## src/rtl/mips_pkg.sv

```systemverilog
// Shared definitions for the MIPS pipeline: word constants, fetch FSM states
// and the default address width.
package mips_pkg;

  localparam int          ADDR_W_DEFAULT    = 32;
  localparam logic [31:0] NOP_WORD          = 32'h0000_0000;
  localparam logic [31:0] HALT_WORD_DEFAULT = 32'hFFFF_FFFF;

  typedef enum logic [1:0] {
    BOOT = 2'd0,
    RUN  = 2'd1,
    HALT = 2'd2
  } fetch_state_t;

endpackage : mips_pkg

```

## src/rtl/if_stage_if.sv

```systemverilog
// Signal bundle between the fetch stage and its environment (control inputs,
// instruction-memory port and IF/ID outputs).
interface if_stage_if #(
  parameter int ADDR_W = mips_pkg::ADDR_W_DEFAULT
);

  logic [ADDR_W-1:0] start_pc;
  logic              stall;
  logic              redirect_valid;
  logic [ADDR_W-1:0] redirect_pc;
  logic [ADDR_W-1:0] imem_addr;
  logic [31:0]       imem_rdata;
  logic [ADDR_W-1:0] pc;
  logic [31:0]       if_id_instr;
  logic [ADDR_W-1:0] if_id_pc_plus4;
  logic              if_id_valid;
  logic              halted;
  logic [31:0]       fetch_count;

  modport master (
    input  start_pc, stall, redirect_valid, redirect_pc, imem_rdata,
    output imem_addr, pc, if_id_instr, if_id_pc_plus4, if_id_valid,
           halted, fetch_count
  );

  modport slave (
    output start_pc, stall, redirect_valid, redirect_pc, imem_rdata,
    input  imem_addr, pc, if_id_instr, if_id_pc_plus4, if_id_valid,
           halted, fetch_count
  );

endinterface : if_stage_if

```

## src/rtl/if_stage_if_id_reg.sv

```systemverilog
// IF/ID pipeline register: instruction, PC+4 and valid bit.
// Reset and flush insert a bubble; flush beats hold.
module if_id_reg
  import mips_pkg::*;
#(
  parameter int ADDR_W = ADDR_W_DEFAULT
) (
  input  logic              clk,
  input  logic              rst,
  input  logic              hold,
  input  logic              flush,
  input  logic              load,
  input  logic [31:0]       d_instr,
  input  logic [ADDR_W-1:0] d_pc_plus4,
  output logic [31:0]       q_instr,
  output logic [ADDR_W-1:0] q_pc_plus4,
  output logic              q_valid
);

  // NOTE: sequential state uses non-blocking assignments so every register
  // samples the pre-edge value of its inputs, independent of block ordering.
  always_ff @(posedge clk) begin
    if (rst || flush) begin
      q_instr    <= NOP_WORD;
      q_pc_plus4 <= '0;
      q_valid    <= 1'b0;
    end else if (!hold && load) begin
      q_instr    <= d_instr;
      q_pc_plus4 <= d_pc_plus4;
      q_valid    <= 1'b1;
    end
  end

endmodule : if_id_reg

```

## src/rtl/if_stage.sv

```systemverilog
// Instruction-fetch stage: program counter, BOOT/RUN/HALT sequencing and a
// saturating fetch counter; the IF/ID register lives in if_id_reg.
module if_stage
  import mips_pkg::*;
#(
  parameter int          ADDR_W    = ADDR_W_DEFAULT,
  parameter logic [31:0] HALT_WORD = HALT_WORD_DEFAULT
) (
  input  logic     clk,
  input  logic     rst,
  if_stage_if.master bus
);

  // Word alignment: the two low address bits are always cleared.
  localparam logic [ADDR_W-1:0] ALIGN_MASK = ~ADDR_W'(3);

  fetch_state_t      state_q, state_d;
  logic [ADDR_W-1:0] pc_q, pc_d, pc_plus4;
  logic [31:0]       count_q;
  logic              is_halt_word;
  logic              ifid_hold, ifid_flush, ifid_load, count_inc;

  assign is_halt_word = (bus.imem_rdata == HALT_WORD);
  assign pc_plus4     = pc_q + ADDR_W'(4);

  always_ff @(posedge clk) begin
    if (rst) state_q <= BOOT;
    else     state_q <= state_d;
  end

  // NOTE: every combinational output gets a default before the case so no
  // path leaves it unassigned and no latch is inferred.
  always_comb begin
    state_d = state_q;
    case (state_q)
      BOOT: state_d = RUN;
      RUN:  if (!bus.redirect_valid && !bus.stall && is_halt_word) state_d = HALT;
      HALT: if (bus.redirect_valid) state_d = RUN;
      default: state_d = BOOT;
    endcase
  end

  always_comb begin
    pc_d       = pc_q;
    ifid_hold  = 1'b0;
    ifid_flush = 1'b0;
    ifid_load  = 1'b0;
    count_inc  = 1'b0;
    case (state_q)
      BOOT: begin
        // start_pc may only settle after reset, so it is sampled again here.
        pc_d       = bus.start_pc & ALIGN_MASK;
        ifid_flush = 1'b1;
      end
      RUN: begin
        if (bus.redirect_valid) begin
          pc_d       = bus.redirect_pc & ALIGN_MASK;
          ifid_flush = 1'b1;
        end else if (bus.stall) begin
          ifid_hold = 1'b1;
        end else if (is_halt_word) begin
          ifid_flush = 1'b1;
        end else begin
          pc_d      = pc_plus4;
          ifid_load = 1'b1;
          count_inc = 1'b1;
        end
      end
      HALT: begin
        ifid_flush = 1'b1;
        if (bus.redirect_valid) pc_d = bus.redirect_pc & ALIGN_MASK;
      end
      default: ifid_flush = 1'b1;
    endcase
  end

  always_ff @(posedge clk) begin
    if (rst) begin
      pc_q    <= bus.start_pc & ALIGN_MASK;
      count_q <= '0;
    end else begin
      pc_q <= pc_d;
      if (count_inc && (count_q != '1)) count_q <= count_q + 32'd1;
    end
  end

  if_id_reg #(.ADDR_W(ADDR_W)) u_if_id_reg (
    .clk        (clk),
    .rst        (rst),
    .hold       (ifid_hold),
    .flush      (ifid_flush),
    .load       (ifid_load),
    .d_instr    (bus.imem_rdata),
    .d_pc_plus4 (pc_plus4),
    .q_instr    (bus.if_id_instr),
    .q_pc_plus4 (bus.if_id_pc_plus4),
    .q_valid    (bus.if_id_valid)
  );

  assign bus.pc          = pc_q;
  assign bus.imem_addr   = pc_q;
  assign bus.halted      = (state_q == HALT);
  assign bus.fetch_count = count_q;

endmodule : if_stage

```

## src/flat_wrapper.sv

```systemverilog
// flat-port wrapper written by rule: the top's interface ports become plain ports
module if_stage_flat import mips_pkg::*;
#(
  parameter int          ADDR_W    = ADDR_W_DEFAULT,
  parameter logic [31:0] HALT_WORD = HALT_WORD_DEFAULT
)
  (clk, rst, bus_start_pc, bus_stall, bus_redirect_valid, bus_redirect_pc, bus_imem_rdata, bus_imem_addr, bus_pc, bus_if_id_instr, bus_if_id_pc_plus4, bus_if_id_valid, bus_halted, bus_fetch_count);
  if_stage_if #(.ADDR_W(ADDR_W)) bus_i ();
  input  logic clk;
  input  logic rst;
  input wire logic [$bits(bus_i.start_pc)-1:0] bus_start_pc;
  input wire logic [$bits(bus_i.stall)-1:0] bus_stall;
  input wire logic [$bits(bus_i.redirect_valid)-1:0] bus_redirect_valid;
  input wire logic [$bits(bus_i.redirect_pc)-1:0] bus_redirect_pc;
  input wire logic [$bits(bus_i.imem_rdata)-1:0] bus_imem_rdata;
  output wire logic [$bits(bus_i.imem_addr)-1:0] bus_imem_addr;
  output wire logic [$bits(bus_i.pc)-1:0] bus_pc;
  output wire logic [$bits(bus_i.if_id_instr)-1:0] bus_if_id_instr;
  output wire logic [$bits(bus_i.if_id_pc_plus4)-1:0] bus_if_id_pc_plus4;
  output wire logic [$bits(bus_i.if_id_valid)-1:0] bus_if_id_valid;
  output wire logic [$bits(bus_i.halted)-1:0] bus_halted;
  output wire logic [$bits(bus_i.fetch_count)-1:0] bus_fetch_count;
  assign bus_i.start_pc = bus_start_pc;
  assign bus_i.stall = bus_stall;
  assign bus_i.redirect_valid = bus_redirect_valid;
  assign bus_i.redirect_pc = bus_redirect_pc;
  assign bus_i.imem_rdata = bus_imem_rdata;
  assign bus_imem_addr = bus_i.imem_addr;
  assign bus_pc = bus_i.pc;
  assign bus_if_id_instr = bus_i.if_id_instr;
  assign bus_if_id_pc_plus4 = bus_i.if_id_pc_plus4;
  assign bus_if_id_valid = bus_i.if_id_valid;
  assign bus_halted = bus_i.halted;
  assign bus_fetch_count = bus_i.fetch_count;
  if_stage #(.ADDR_W(ADDR_W), .HALT_WORD(HALT_WORD)) u_core (.clk(clk), .rst(rst), .bus(bus_i));
endmodule
```

## config.mk

```make
export PLATFORM = ihp-sg13g2
export DESIGN_NAME = if_stage_flat
export DESIGN_NICKNAME = d
export VERILOG_FILES = /design/src/rtl/mips_pkg.sv /design/src/rtl/if_stage_if.sv /design/src/rtl/if_stage_if_id_reg.sv /design/src/rtl/if_stage.sv /design/src/flat_wrapper.sv
export SDC_FILE = /design/constraint.sdc
export NUM_CORES = 1
export LEC_CHECK = 0
export BUFFER_PORTS_ARGS = -buffer_cell sg13g2_buf_2
export CORE_MARGIN = 35
export CORE_UTILIZATION = 30
export CTS_BUF_LIST = sg13g2_buf_2 sg13g2_buf_4 sg13g2_buf_8
export CTS_CLUSTER_SIZE = 5
export DETAILED_ROUTE_END_ITERATION = 6
export PLACE_DENSITY = 0.53
export SYNTH_ARGS = -nofsm -noshare
export SYNTH_HDL_FRONTEND = slang
export SYNTH_SLANG_ARGS = --single-unit
```

## constraint.sdc

```tcl
create_clock -name clk -period 3.82 [get_ports clk]
set_clock_uncertainty 0.1 [all_clocks]
set_input_delay 0.573 -clock clk [delete_from_list [all_inputs] [get_ports clk]]
set_output_delay 0.573 -clock clk [all_outputs]
set_load 0.02 [all_outputs]
```

==> impl_metrics.json, run 1 <==
{
  "crit_chain": "buf_2 -> nand4_1 -> or4_1 -> nor3_1 -> nand2b_1 -> buf_1 -> buf_1 -> buf_1 -> a21oi_1",
  "ff_latch_area_sq_mm": 0.006418,
  "reg2reg_depth": 9,
  "slew_headroom_pct": 78.77,
  "insertion_delay_ns": 0.30,
  "initial_core_util_pct": 30.93,
  "leakage_uw": 1.819,
  "final.setup.worst_slack_ns": 1.602,
  "r2r_end": "u_core.bus.imem_addr[21]",
  "io_buffers": 257,
  "period_needed_ns": 2.218,
  "min_to": "u_core.u_if_id_reg.q_valid",
  "dr.pass1.iters": 4,
  "yosys.area.top_type_share_pct": 44.98,
  "ir_drop_mv": 3.589,
  "tritoncts": "built",
  "finalHoldViolations": 0,
  "hold_class": "reg -> reg",
  "synth_warnings": 1,
  "synth_area_leaders": "dfrbpq_1, nand2_1, nor2_1, xnor2_1, a21oi_1",
  "cp_max_fo": 8,
  "synth_most_common_cell": "dfrbpq_1",
  "yosysSeqAreaShare_pct": 44.98,
  "cts_made_buffers": 49,
  "timing.rr.start": "u_core.state_q[1]",
  "htree_levels": 5,
  "post-place-ws_ns": 1.229,
  "drive_gt1_share_pct": 24.76,
  "cts_sinks": 131,
  "antenna_found_initial": 0,
  "ant_nets": 0,
  "synth_top_cell_by_area": "dfrbpq_1",
  "core-area_sq_mm": 0.04613,
  "min_from": "u_core.u_if_id_reg.q_valid",
  "run_status": "complete, but fails checks",
  "grt_pass1_vias": 7873,
  "fanout_violations": 1,
  "cp_top_family": "simple AND/OR/NAND/NOR gates",
  "dp_hpwl_mm": 36.40,
  "violations": "max-fanout violations",
  "die_area_sq_mm": 0.08299,
  "wl_per_cell_um": 32.51,
  "p_per_area_mw_per_mm2": 204.2,
  "rows": 56,
  "fmax_mhz": 450.9,
  "grt_max_degree": 17,
  "drtIter0Drc": 379,
  "start_kind": "primary input",
  "required_ns": 3.90,
  "min_period_over_period_pct": 58.06,
  "grt_pass1_wl_mm": 62.95,
  "viasPerCell": 5.502,
  "clk_pin_slew_worst_paths_ns": 0.02,
  "cts_setup_buffers": 0,
  "ys_top_cells_by_count": "dfrbpq_1, nand2_1, nor2_1",
  "crit_arrival_ns": 2.30,
  "die_x_um": 288.1,
  "multi_input_area_sq_mm": 0.006550,
  "clock_path_buffers": 3,
  "grt_use_total_pct": 6.784,
  "syn_area_per_cell_sq_um": 15.02,
  "setup_viol": 0,
  "num_vias": 7400,
  "gr-total-overflow": 0,
  "rsz0062_at_grt": "no",
  "drt-total-wl_mm": 43.73,
  "tns_ns": 0,
  "crit_slowest_cell": "or4_1",
  "cpPeakStageDelay_ns": 0.28,
  "crit_top_cell": "buf_1",
  "syn_area_sq_mm": 0.01427,
  "ys_seq_elements": 131,
  "ys_types": 36,
  "gp_congestion": 0.5869,
  "drc": 0,
  "netlist_instances": 950,
  "whs_path_depth": 2,
  "area_growth_pct": 27.09,
  "nets": 1444,
  "timing.critical_path.buf_inv": 4,
  "ctsHoldBuffers": 0,
  "die-height_um": 288.1,
  "antennaDiodeCount": 0,
  "worstSetupPathType": "in -> reg",
  "cts_root_buf": "buf_8",
  "timing.final.max_slew_violations": 0,
  "tightest_slew_ns": 0.5322,
  "fillers": 3013,
  "ys.flop_type": "dfrbpq_1",
  "ctsResizeCount": 0,
  "r2r_slack_ns": 1.70,
  "io_pins": 262,
  "end_kind": "register",
  "max_cap_viol_count": 0,
  "tap_cells": 0
}
==> cells in the final DEF, fill, tap and decap left out <==
cell,count
a21oi_1,68
a22oi_1,1
or4_1,4
or3_1,2
nor3_1,43
and3_1,23
or2_1,6
xnor2_1,46
a221oi_1,21
nor4_1,13
xor2_1,14
buf_2,257
nand3_1,35
buf_1,74
nand2_1,119
nand3b_1,1
nand4_1,26
a21o_1,9
inv_1,35
nand2b_1,10
buf_8,49
nor2b_1,6
nor2_1,116
tiehi,131
dfrbpq_1,131
and2_1,14
o21ai_1,50
nor2b_2,1
nor2_2,11
nor3_2,6
and4_1,13
mux2_1,1
a21oi_2,1
nor4_2,8
==> final cells by class <==
cell class                      count  area share (%)
Multi-Input combinational cell    668           36.12
Clock buffer                       49           6.374
Timing Repair Buffer              331           15.82
Inverter                           32          0.9606
Tie cell                          131           5.243
Sequential cell                   131           35.39
Clock inverter                      3         0.09005
==> layer usage <==
metal	part of all wire [%]	wire length, um	track usage [%]	vias up
Metal5	0	0	0	-
Metal4	1.1	500	0	0
Metal3	48	20830	11.86	103
Metal2	51	22400	15.61	3345
Metal1	-	-	-	3952
==> sequential cells by signal (all words and copies together) (netlist names) <==
register / cells
u_core.u_if_id_reg.q_valid: 1
u_core.state_q: 2
u_core.bus.fetch_count: 32
u_core.bus.imem_addr: 32
u_core.u_if_id_reg.q_pc_plus4: 32
u_core.u_if_id_reg.q_instr: 32
==> stage by stage <==
step | power, uW | hold slack [ns] | cell area (sq um) | utilization (%) | instances
2_1_floorplan | 2157 | 0.1711 | 15210 | - | 1080
3_3_place_gp | 2297 | 0.1857 | 16960 | 36.77 | 1293
3_5_place_dp | 2299 | 0.1830 | 16960 | 36.77 | 1293
4_1_cts | 3735 | 0.1909 | 18130 | 39.31 | 1345
5_1_grt | 3839 | 0.2072 | 18130 | 39.31 | 1345
6_report | 3704 | 0.1895 | 18130 | 39.31 | 1345
==> cell families (layout without fill, tap and decap cells) <==
kind of cell              Yosys count  after routing  share of synthesized area (%)
xor gates and xnor gates           60             60                          6.104
muxes                               1              1                         0.1272
DFF                               131            131                          44.98
other                               1            131                        0.05086
and+or+nand+nor                   457            457                          29.06
buffers and inverters             150            415                          9.067
AOI/OAI and AO/OA                 150            150                          10.62
==> power breakdown <==
group / internal, uW / switching [uW] / total [uW]
clock network: 939 / 482 / 1420
registers: 1900 / 44.4 / 1950
logic: 126 / 209 / 335
total: 2970 / 735 / 3700
==> worst min-delay path, delay by kind of cell, from the launching register on <==
family | cells | cell delay (ns)
buffers and inverters | 1 | 0.03
flip-flops | 1 | 0.17
AO/OA/AOI/OAI | 1 | 0.05
==> worst max-delay path by stage <==
stage	from	endpoint	slack (ns)	cells after the start
floorplan	bus_imem_rdata[26]	u_core.bus.imem_addr[11]	2.08	8
global placement	bus_imem_rdata[25]	u_core.u_if_id_reg.q_instr[25]	1.22	9
detailed placement	bus_imem_rdata[25]	u_core.u_if_id_reg.q_instr[25]	1.23	9
CTS	bus_imem_rdata[25]	u_core.u_if_id_reg.q_instr[25]	1.57	9
global route	bus_imem_rdata[9]	u_core.u_if_id_reg.q_instr[25]	1.43	9
finish	bus_imem_rdata[9]	u_core.u_if_id_reg.q_instr[20]	1.60	9
(Power assumes the default switching activity.)
==> run 2: changes to the inputs <==
- ABC_AREA: unset -> 1
- PLACE_DENSITY: 0.53 -> 0.56
- clock period: 3.82 -> 1.8 ns (I/O delays scaled with it)
==> run 2 against run 1 <==
  * The run ends with max-fanout violations, negative setup slack unresolved
  * Sequential power rose by 110%
  * Synthesized area fell by 16%
  * First-iteration DRC count fell by 19%
  * Combinational power rose by 130%
  * Final area rose by 2.6%
  * Utilization rose by 8.0 points
  * Die area fell by 12%
  * Register-to-register slack got worse by 2.4 ns
  * Sequential share of layout area fell by 0.82 points
  * Wire length fell by 13%
  * Clock power rose by 110%
  * Largest cell class is now flip-flops and latches
==> impl_metrics.json, run 2 <==
{
  "hold_class": "in -> reg",
  "synth_warnings": 1,
  "drt-metal2-wl_mm": 20.65,
  "clock_path_buffers": 3,
  "grt_pass1_wl_mm": 52.78,
  "final_cell_mix": "buf_2, buf_1, tiehi",
  "final.setup.worst_slack_ns": -0.6909,
  "ir_drop_mv": 21.22,
  "crit_top_cell": "buf_1",
  "busiest_layer": "Metal2",
  "grt_max_degree": 17,
  "core-area_sq_mm": 0.03934,
  "tritoncts": "built",
  "syn_area_per_cell_sq_um": 15.18,
  "synth_most_common_cell": "dfrbpq_1",
  "crit_arrival_ns": 2.57,
  "rows": 52,
  "drive_gt1_share_pct": 33.38,
  "period_needed_ns": 2.491,
  "setup_viol": 64,
  "wl_per_cell_um": 27.43,
  "ys_types": 28,
  "drtIter0Drc": 307,
  "clk_pin_slew_worst_paths_ns": 0.03,
  "netlist_instances": 794,
  "whs_path_depth": 3,
  "wl_metal4_um": 834,
  "fanout_violations": 1,
  "gr-total-overflow": 0,
  "cts_sinks": 131,
  "ys_top_cells_by_count": "dfrbpq_1, inv_1, a21oi_1",
  "grt_use_total_pct": 6.549,
  "grt_pass1_vias": 7071,
  "end_kind": "register",
  "die-height_um": 270.4,
  "cts_made_buffers": 49,
  "syn_area_sq_mm": 0.01205,
  "violations": "max-fanout violations, negative setup slack",
  "max_cap_viol_count": 0,
  "reg2reg_depth": 30,
  "fmax_mhz": 401.5,
  "r2r_slack_ns": -0.69,
  "io_pins": 262,
  "area_growth_pct": 54.30,
  "run_status": "complete, but fails checks",
  "tns_ns": -26.37,
  "r2r_end": "u_core.bus.imem_addr[4]",
  "tap_cells": 0,
  "num_vias": 7011,
  "timing.final.max_slew_violations": 0,
  "rsz0062_at_grt": "yes",
  "worstSetupPathType": "reg -> reg",
  "yosysSeqAreaShare_pct": 53.25,
  "die_x_um": 270.4,
  "dr.pass1.iters": 4,
  "nets": 1489,
  "ant_nets": 0,
  "power_uw": 7893,
  "io_buffers": 257,
  "wl_metal3_mm": 16.72,
  "ys.flop_type": "dfrbpq_1",
  "ys_seq_elements": 131,
  "grtUsagemetal2_pct": 15.91,
  "slew_headroom_pct": 89.10,
  "required_ns": 1.88,
  "cpPeakStageDelay_ns": 0.18,
  "mostFrequentLayoutCell": "buf_2",
  "antenna_found_initial": 0,
  "htree_levels": 5,
  "yosys.area.top_type_share_pct": 53.25,
  "drc": 0,
  "die_area_sq_mm": 0.07314,
  "min_to": "u_core.u_if_id_reg.q_instr[3]",
  "crit_slowest_cell": "dfrbpq_2",
  "min_period_over_period_pct": 138.4,
  "leakage_uw": 1.401,
  "dp_hpwl_mm": 31.16,
  "insertion_delay_ns": 0.31,
  "cp_max_fo": 2,
  "synth_top_cell_by_area": "dfrbpq_1",
  "use_metal3_pct": 10.66,
  "p_per_area_mw_per_mm2": 424.4,
  "synth_area_leaders": "dfrbpq_1, a21oi_1, inv_1, o21ai_1, buf_1",
  "initial_core_util_pct": 30.64,
  "tightest_slew_ns": 0.2733,
  "start_kind": "register",
  "gp_congestion": 0.5586,
  "antennaDiodeCount": 0,
  "drt-total-wl_mm": 38.21,
  "timing.rr.start": "u_core.bus.imem_addr[3]",
  "min_from": "bus_imem_rdata[3]",
  "finalHoldViolations": 0,
  "startpoint": "u_core.bus.imem_addr[3]",
  "metal4_usage_pct": 0.1449,
  "cts_root_buf": "buf_8",
  "viasPerCell": 5.033
}
run 2: changes by cell type in the layout (fill, tap and decap cells not counted), moves of 22 or more:
cell     change
inv_1       +94
xnor2_1     -23
nand2_1     -73
o21ai_1     +24
nor2_1      -89
nor3_1      -36
buf_2       +23
buf_1       +95
and3_1      -23
a22oi_1     +32
nand2_2     +22
run 2: critical path: cells and delay by family (launching register included):
| kind | cells | cell delay (ns) |
|---|---|---|
| buf+inv | 24 | 1.65 |
| simple gates | 4 | 0.29 |
| flops | 1 | 0.18 |
| xor+xnor | 1 | 0.13 |
| compound gates | 1 | 0.04 |
run 2: layer usage:
metal / part of all wire [%] / up-vias
Metal2: 54 / 3117
Metal1: - / 3789
Metal5: 0 / -
Metal3: 44 / 105
Metal4: 2.2 / 0
run 2: repair_timing:
action / in CTS / in global routing
pin swaps: 10 / 19
endpoints found under the hold margin: 0 / 6
setup buffers: 33 / 58
endpoints found under the setup margin: 58 / 71
hold buffers: 0 / 6
resized for setup: 20 / 47
run 2: through the flow:
step | instances | cell area, sq um | utilization, % | hold WS (ns) | setup WS [ns]
2_1_floorplan | 924 | 13140 | - | 0.1765 | -0.6257
3_3_place_gp | 1272 | 16530 | 42.02 | 0.1769 | -0.5038
3_5_place_dp | 1272 | 16530 | 42.02 | 0.1841 | -0.5886
4_1_cts | 1352 | 18030 | 45.82 | 0.009574 | -0.5168
5_1_grt | 1393 | 18600 | 47.27 | 0.001202 | -0.8154
6_report | 1393 | 18600 | 47.27 | 0.03794 | -0.6909
run 2: final cells by class:
| class | count | area [sq um] |
|---|---|---|
| clock buffer | 52 | 1183 |
| clock inverter | 3 | 16.33 |
| sequential | 131 | 6430 |
| inverter | 129 | 707.6 |
| multi-input combinational | 457 | 4708 |
| tie | 131 | 950.7 |
| timing repair buffer | 490 | 4601 |
| fill | 2417 | 20750 |
run 2: kinds of logic (layout without fill, tap and decap cells):
family | after synthesis | in the layout | synth area share [%]
AO/OA/AOI/OAI | 229 | 229 | 18.67
buffers and inverters | 205 | 674 | 10.67
AND/OR/NAND/NOR | 203 | 203 | 14.33
flip-flops | 131 | 131 | 53.25
XOR/XNOR | 25 | 25 | 3.011
other | 1 | 131 | 0.06022
run 2: worst max path at each step:
stage and end:
3_3_place_gp u_core.bus.imem_addr[29], 3_5_place_dp u_core.bus.imem_addr[29], 5_1_grt u_core.bus.imem_addr[31], 6_report u_core.bus.imem_addr[4]
2_1_floorplan u_core.bus.imem_addr[31], 4_1_cts u_core.bus.imem_addr[29]
run 2: where the power goes:
group / internal, uW / switching, uW
Clock: 2020 / 1000
Sequential: 4040 / 45.4
Combinational: 318 / 464
Total: 6380 / 1510
==> run 3: changes to the inputs <==
- CELL_PAD_IN_SITES_DETAIL_PLACEMENT: unset -> 0
- CELL_PAD_IN_SITES_GLOBAL_PLACEMENT: unset -> 2
- CORE_UTILIZATION: 30 -> 29
- PLACE_DENSITY: 0.56 -> 0.82
==> run 3 against run 2 <==
  * The flow still finishes with violations (max-fanout violations, negative setup slack)
  * Worst setup slack gained 0.069 ns
  * Global-route usage grew 0.084 points
  * Via count is essentially flat
  * Non-clock buffer count shrank 9
  * Register-to-register slack gained 0.07 ns
  * Clock-buffer cell count is the same
  * Critical path depth shrank 4
  * Cell count shrank 0.65%
  * Highest routed layer unchanged
  * Final area shrank 0.93%
  * Sequential share of layout area grew 0.32 points
  * Critical endpoint is now u_core.bus.imem_addr[13]
==> impl_metrics.json, run 3 (same netlist as run 2, synthesis figures left out) <==
{
  "tap_cells": 0,
  "max_cap_viol_count": 0,
  "antenna_found_initial": 0,
  "tns_ns": -27.37,
  "p_clk_share_pct": 38.4,
  "cts_root_buf": "buf_8",
  "core-area_sq_mm": 0.04077,
  "tightest_slew_ns": 0.2915,
  "insertion_delay_ns": 0.30,
  "dr.pass1.iters": 4,
  "clk_pin_slew_worst_paths_ns": 0.03,
  "post-place-ws_ns": -0.5529,
  "htree_levels": 5,
  "timing.final.max_slew_violations": 0,
  "io_pins": 262,
  "combPwrFrac_pct": 9.5,
  "die-height_um": 273.9,
  "required_ns": 1.87,
  "ir_drop_mv": 4.760,
  "hold_class": "in -> reg",
  "setup_viol": 70,
  "period_needed_ns": 2.422,
  "grt_max_degree": 17,
  "start_kind": "register",
  "p_int_uw": 6354,
  "cts_made_buffers": 49,
  "mostFrequentLayoutCell": "buf_2",
  "viasPerCell": 5.067,
  "grt_pass1_wl_mm": 55.52,
  "io_buffers": 257,
  "num_vias": 7013,
  "fmax_mhz": 412.8,
  "drt-metal2-wl_mm": 21.62,
  "wl_per_cell_um": 27.89,
  "rows": 53,
  "ant_nets": 0,
  "clock_path_buffers": 3,
  "antennaDiodeCount": 0,
  "min_period_over_period_pct": 134.6,
  "wl_metal4_um": 497,
  "dp_hpwl_mm": 31.85,
  "gr-total-overflow": 0,
  "rsz0062_at_grt": "yes",
  "wl_metal3_mm": 16.49,
  "leakage_uw": 1.486,
  "initial_core_util_pct": 29.56,
  "die_area_sq_mm": 0.07500,
  "violations": "max-fanout violations, negative setup slack",
  "cp_max_fo": 2,
  "fin_cells": 1384,
  "placed_area_sq_mm": 0.01651,
  "die_x_um": 273.9,
  "drtIter0Drc": 273,
  "tritoncts": "built",
  "worstSetupPathType": "reg -> reg",
  "finalHoldViolations": 0,
  "holdWs_ns": 0.04045,
  "grt_use_total_pct": 6.633,
  "final_area_sq_mm": 0.01843,
  "slew_headroom_pct": 88.37,
  "p_per_area_mw_per_mm2": 426.0,
  "power_frac_seq_pct": 52.0,
  "area_growth_pct": 52.87,
  "end_kind": "register",
  "cts_sinks": 131,
  "final.setup.worst_slack_ns": -0.6222,
  "dp.cells": 1277,
  "switching_share_pct": 19.03,
  "final_cell_mix": "buf_2, buf_1, tiehi",
  "fillers": 2603,
  "drc": 0,
  "crit_arrival_ns": 2.49,
  "drive_gt1_share_pct": 34.75,
  "drt-total-wl_mm": 38.61,
  "nets": 1480,
  "gp_congestion": 0.5609,
  "run_status": "complete, but fails checks",
  "p_switching_uw": 1493,
  "fanout_violations": 1,
  "grt_pass1_vias": 7326
}
## run 3: per-stage QoR
stage | util, % | total power [uW]
3_3_place_gp | 40.49 | 4840
5_1_grt | 45.19 | 8140
6_report | 45.19 | 7849
3_5_place_dp | 40.49 | 4841
4_1_cts | 44.39 | 7888
2_1_floorplan | - | 4484
## run 3: timing repair
item | in CTS | in global routing
pin swaps | 15 | 27
endpoints found under the setup margin | 58 | 73
setup buffers | 60 | 92
resized for setup | 26 | 58
hold buffers | 0 | 0
## run 3: power groups by stage
stage	registers (uW)	logic (uW)	clock network (uW)
after floorplan	4160	322	0
after global placement	4110	727	0
after detailed placement	4110	728	0
after CTS	4080	740	3070
after global routing	4090	827	3220
final	4080	748	3020
## run 3: final cells by class
| class | count | area (sq um) | share of cell area [%] |
|---|---|---|---|
| inverters | 129 | 716.7 | 3.890 |
| repair buffers | 481 | 4389 | 23.82 |
| clock inverters | 3 | 16.33 | 0.08863 |
| tie cells | 131 | 950.7 | 5.160 |
| flip-flops and latches | 131 | 6430 | 34.90 |
| clock buffers | 52 | 1183 | 6.421 |
| multi-input cells | 457 | 4739 | 25.72 |
## run 3: worst paths after layout
check,slack (ns),start,cells after the start,to
hold reg to reg,0.19,u_core.u_if_id_reg.q_pc_plus4[4],2,u_core.u_if_id_reg.q_pc_plus4[4]
setup reg to reg,-0.62,u_core.bus.imem_addr[3],26,u_core.bus.imem_addr[13]
hold / removal,0.04,bus_imem_rdata[21],3,u_core.u_if_id_reg.q_instr[21]
setup / recovery,-0.62,u_core.bus.imem_addr[3],26,u_core.bus.imem_addr[13]
## run 3: metal layers
metal	GRT usage (%)	share of wire, %	vias to the layer above
Metal5	0	0	-
Metal4	0.04482	1.3	0
Metal3	10.43	43	81
Metal2	16.69	56	3171
Metal1	-	-	3761
## run 3: worst max-delay path, cell delays in order, from the launching register on
cell and delay [ns]:
dfrbpq_2 0.18, nand2_2 0.07, nor3_2 0.09, nand4_1 0.19
buf_1 0.12, buf_1 0.07, buf_1 0.07, buf_1 0.07
buf_1 0.07, buf_1 0.06, buf_1 0.06, buf_1 0.06
buf_1 0.07, buf_1 0.06, buf_1 0.06, buf_1 0.06
buf_1 0.06, buf_1 0.06, buf_2 0.09, inv_2 0.04
nand2_2 0.06, nor3_2 0.10, inv_1 0.05, o21ai_1 0.09
and2_1 0.12, a22oi_1 0.06, a22oi_1 0.09
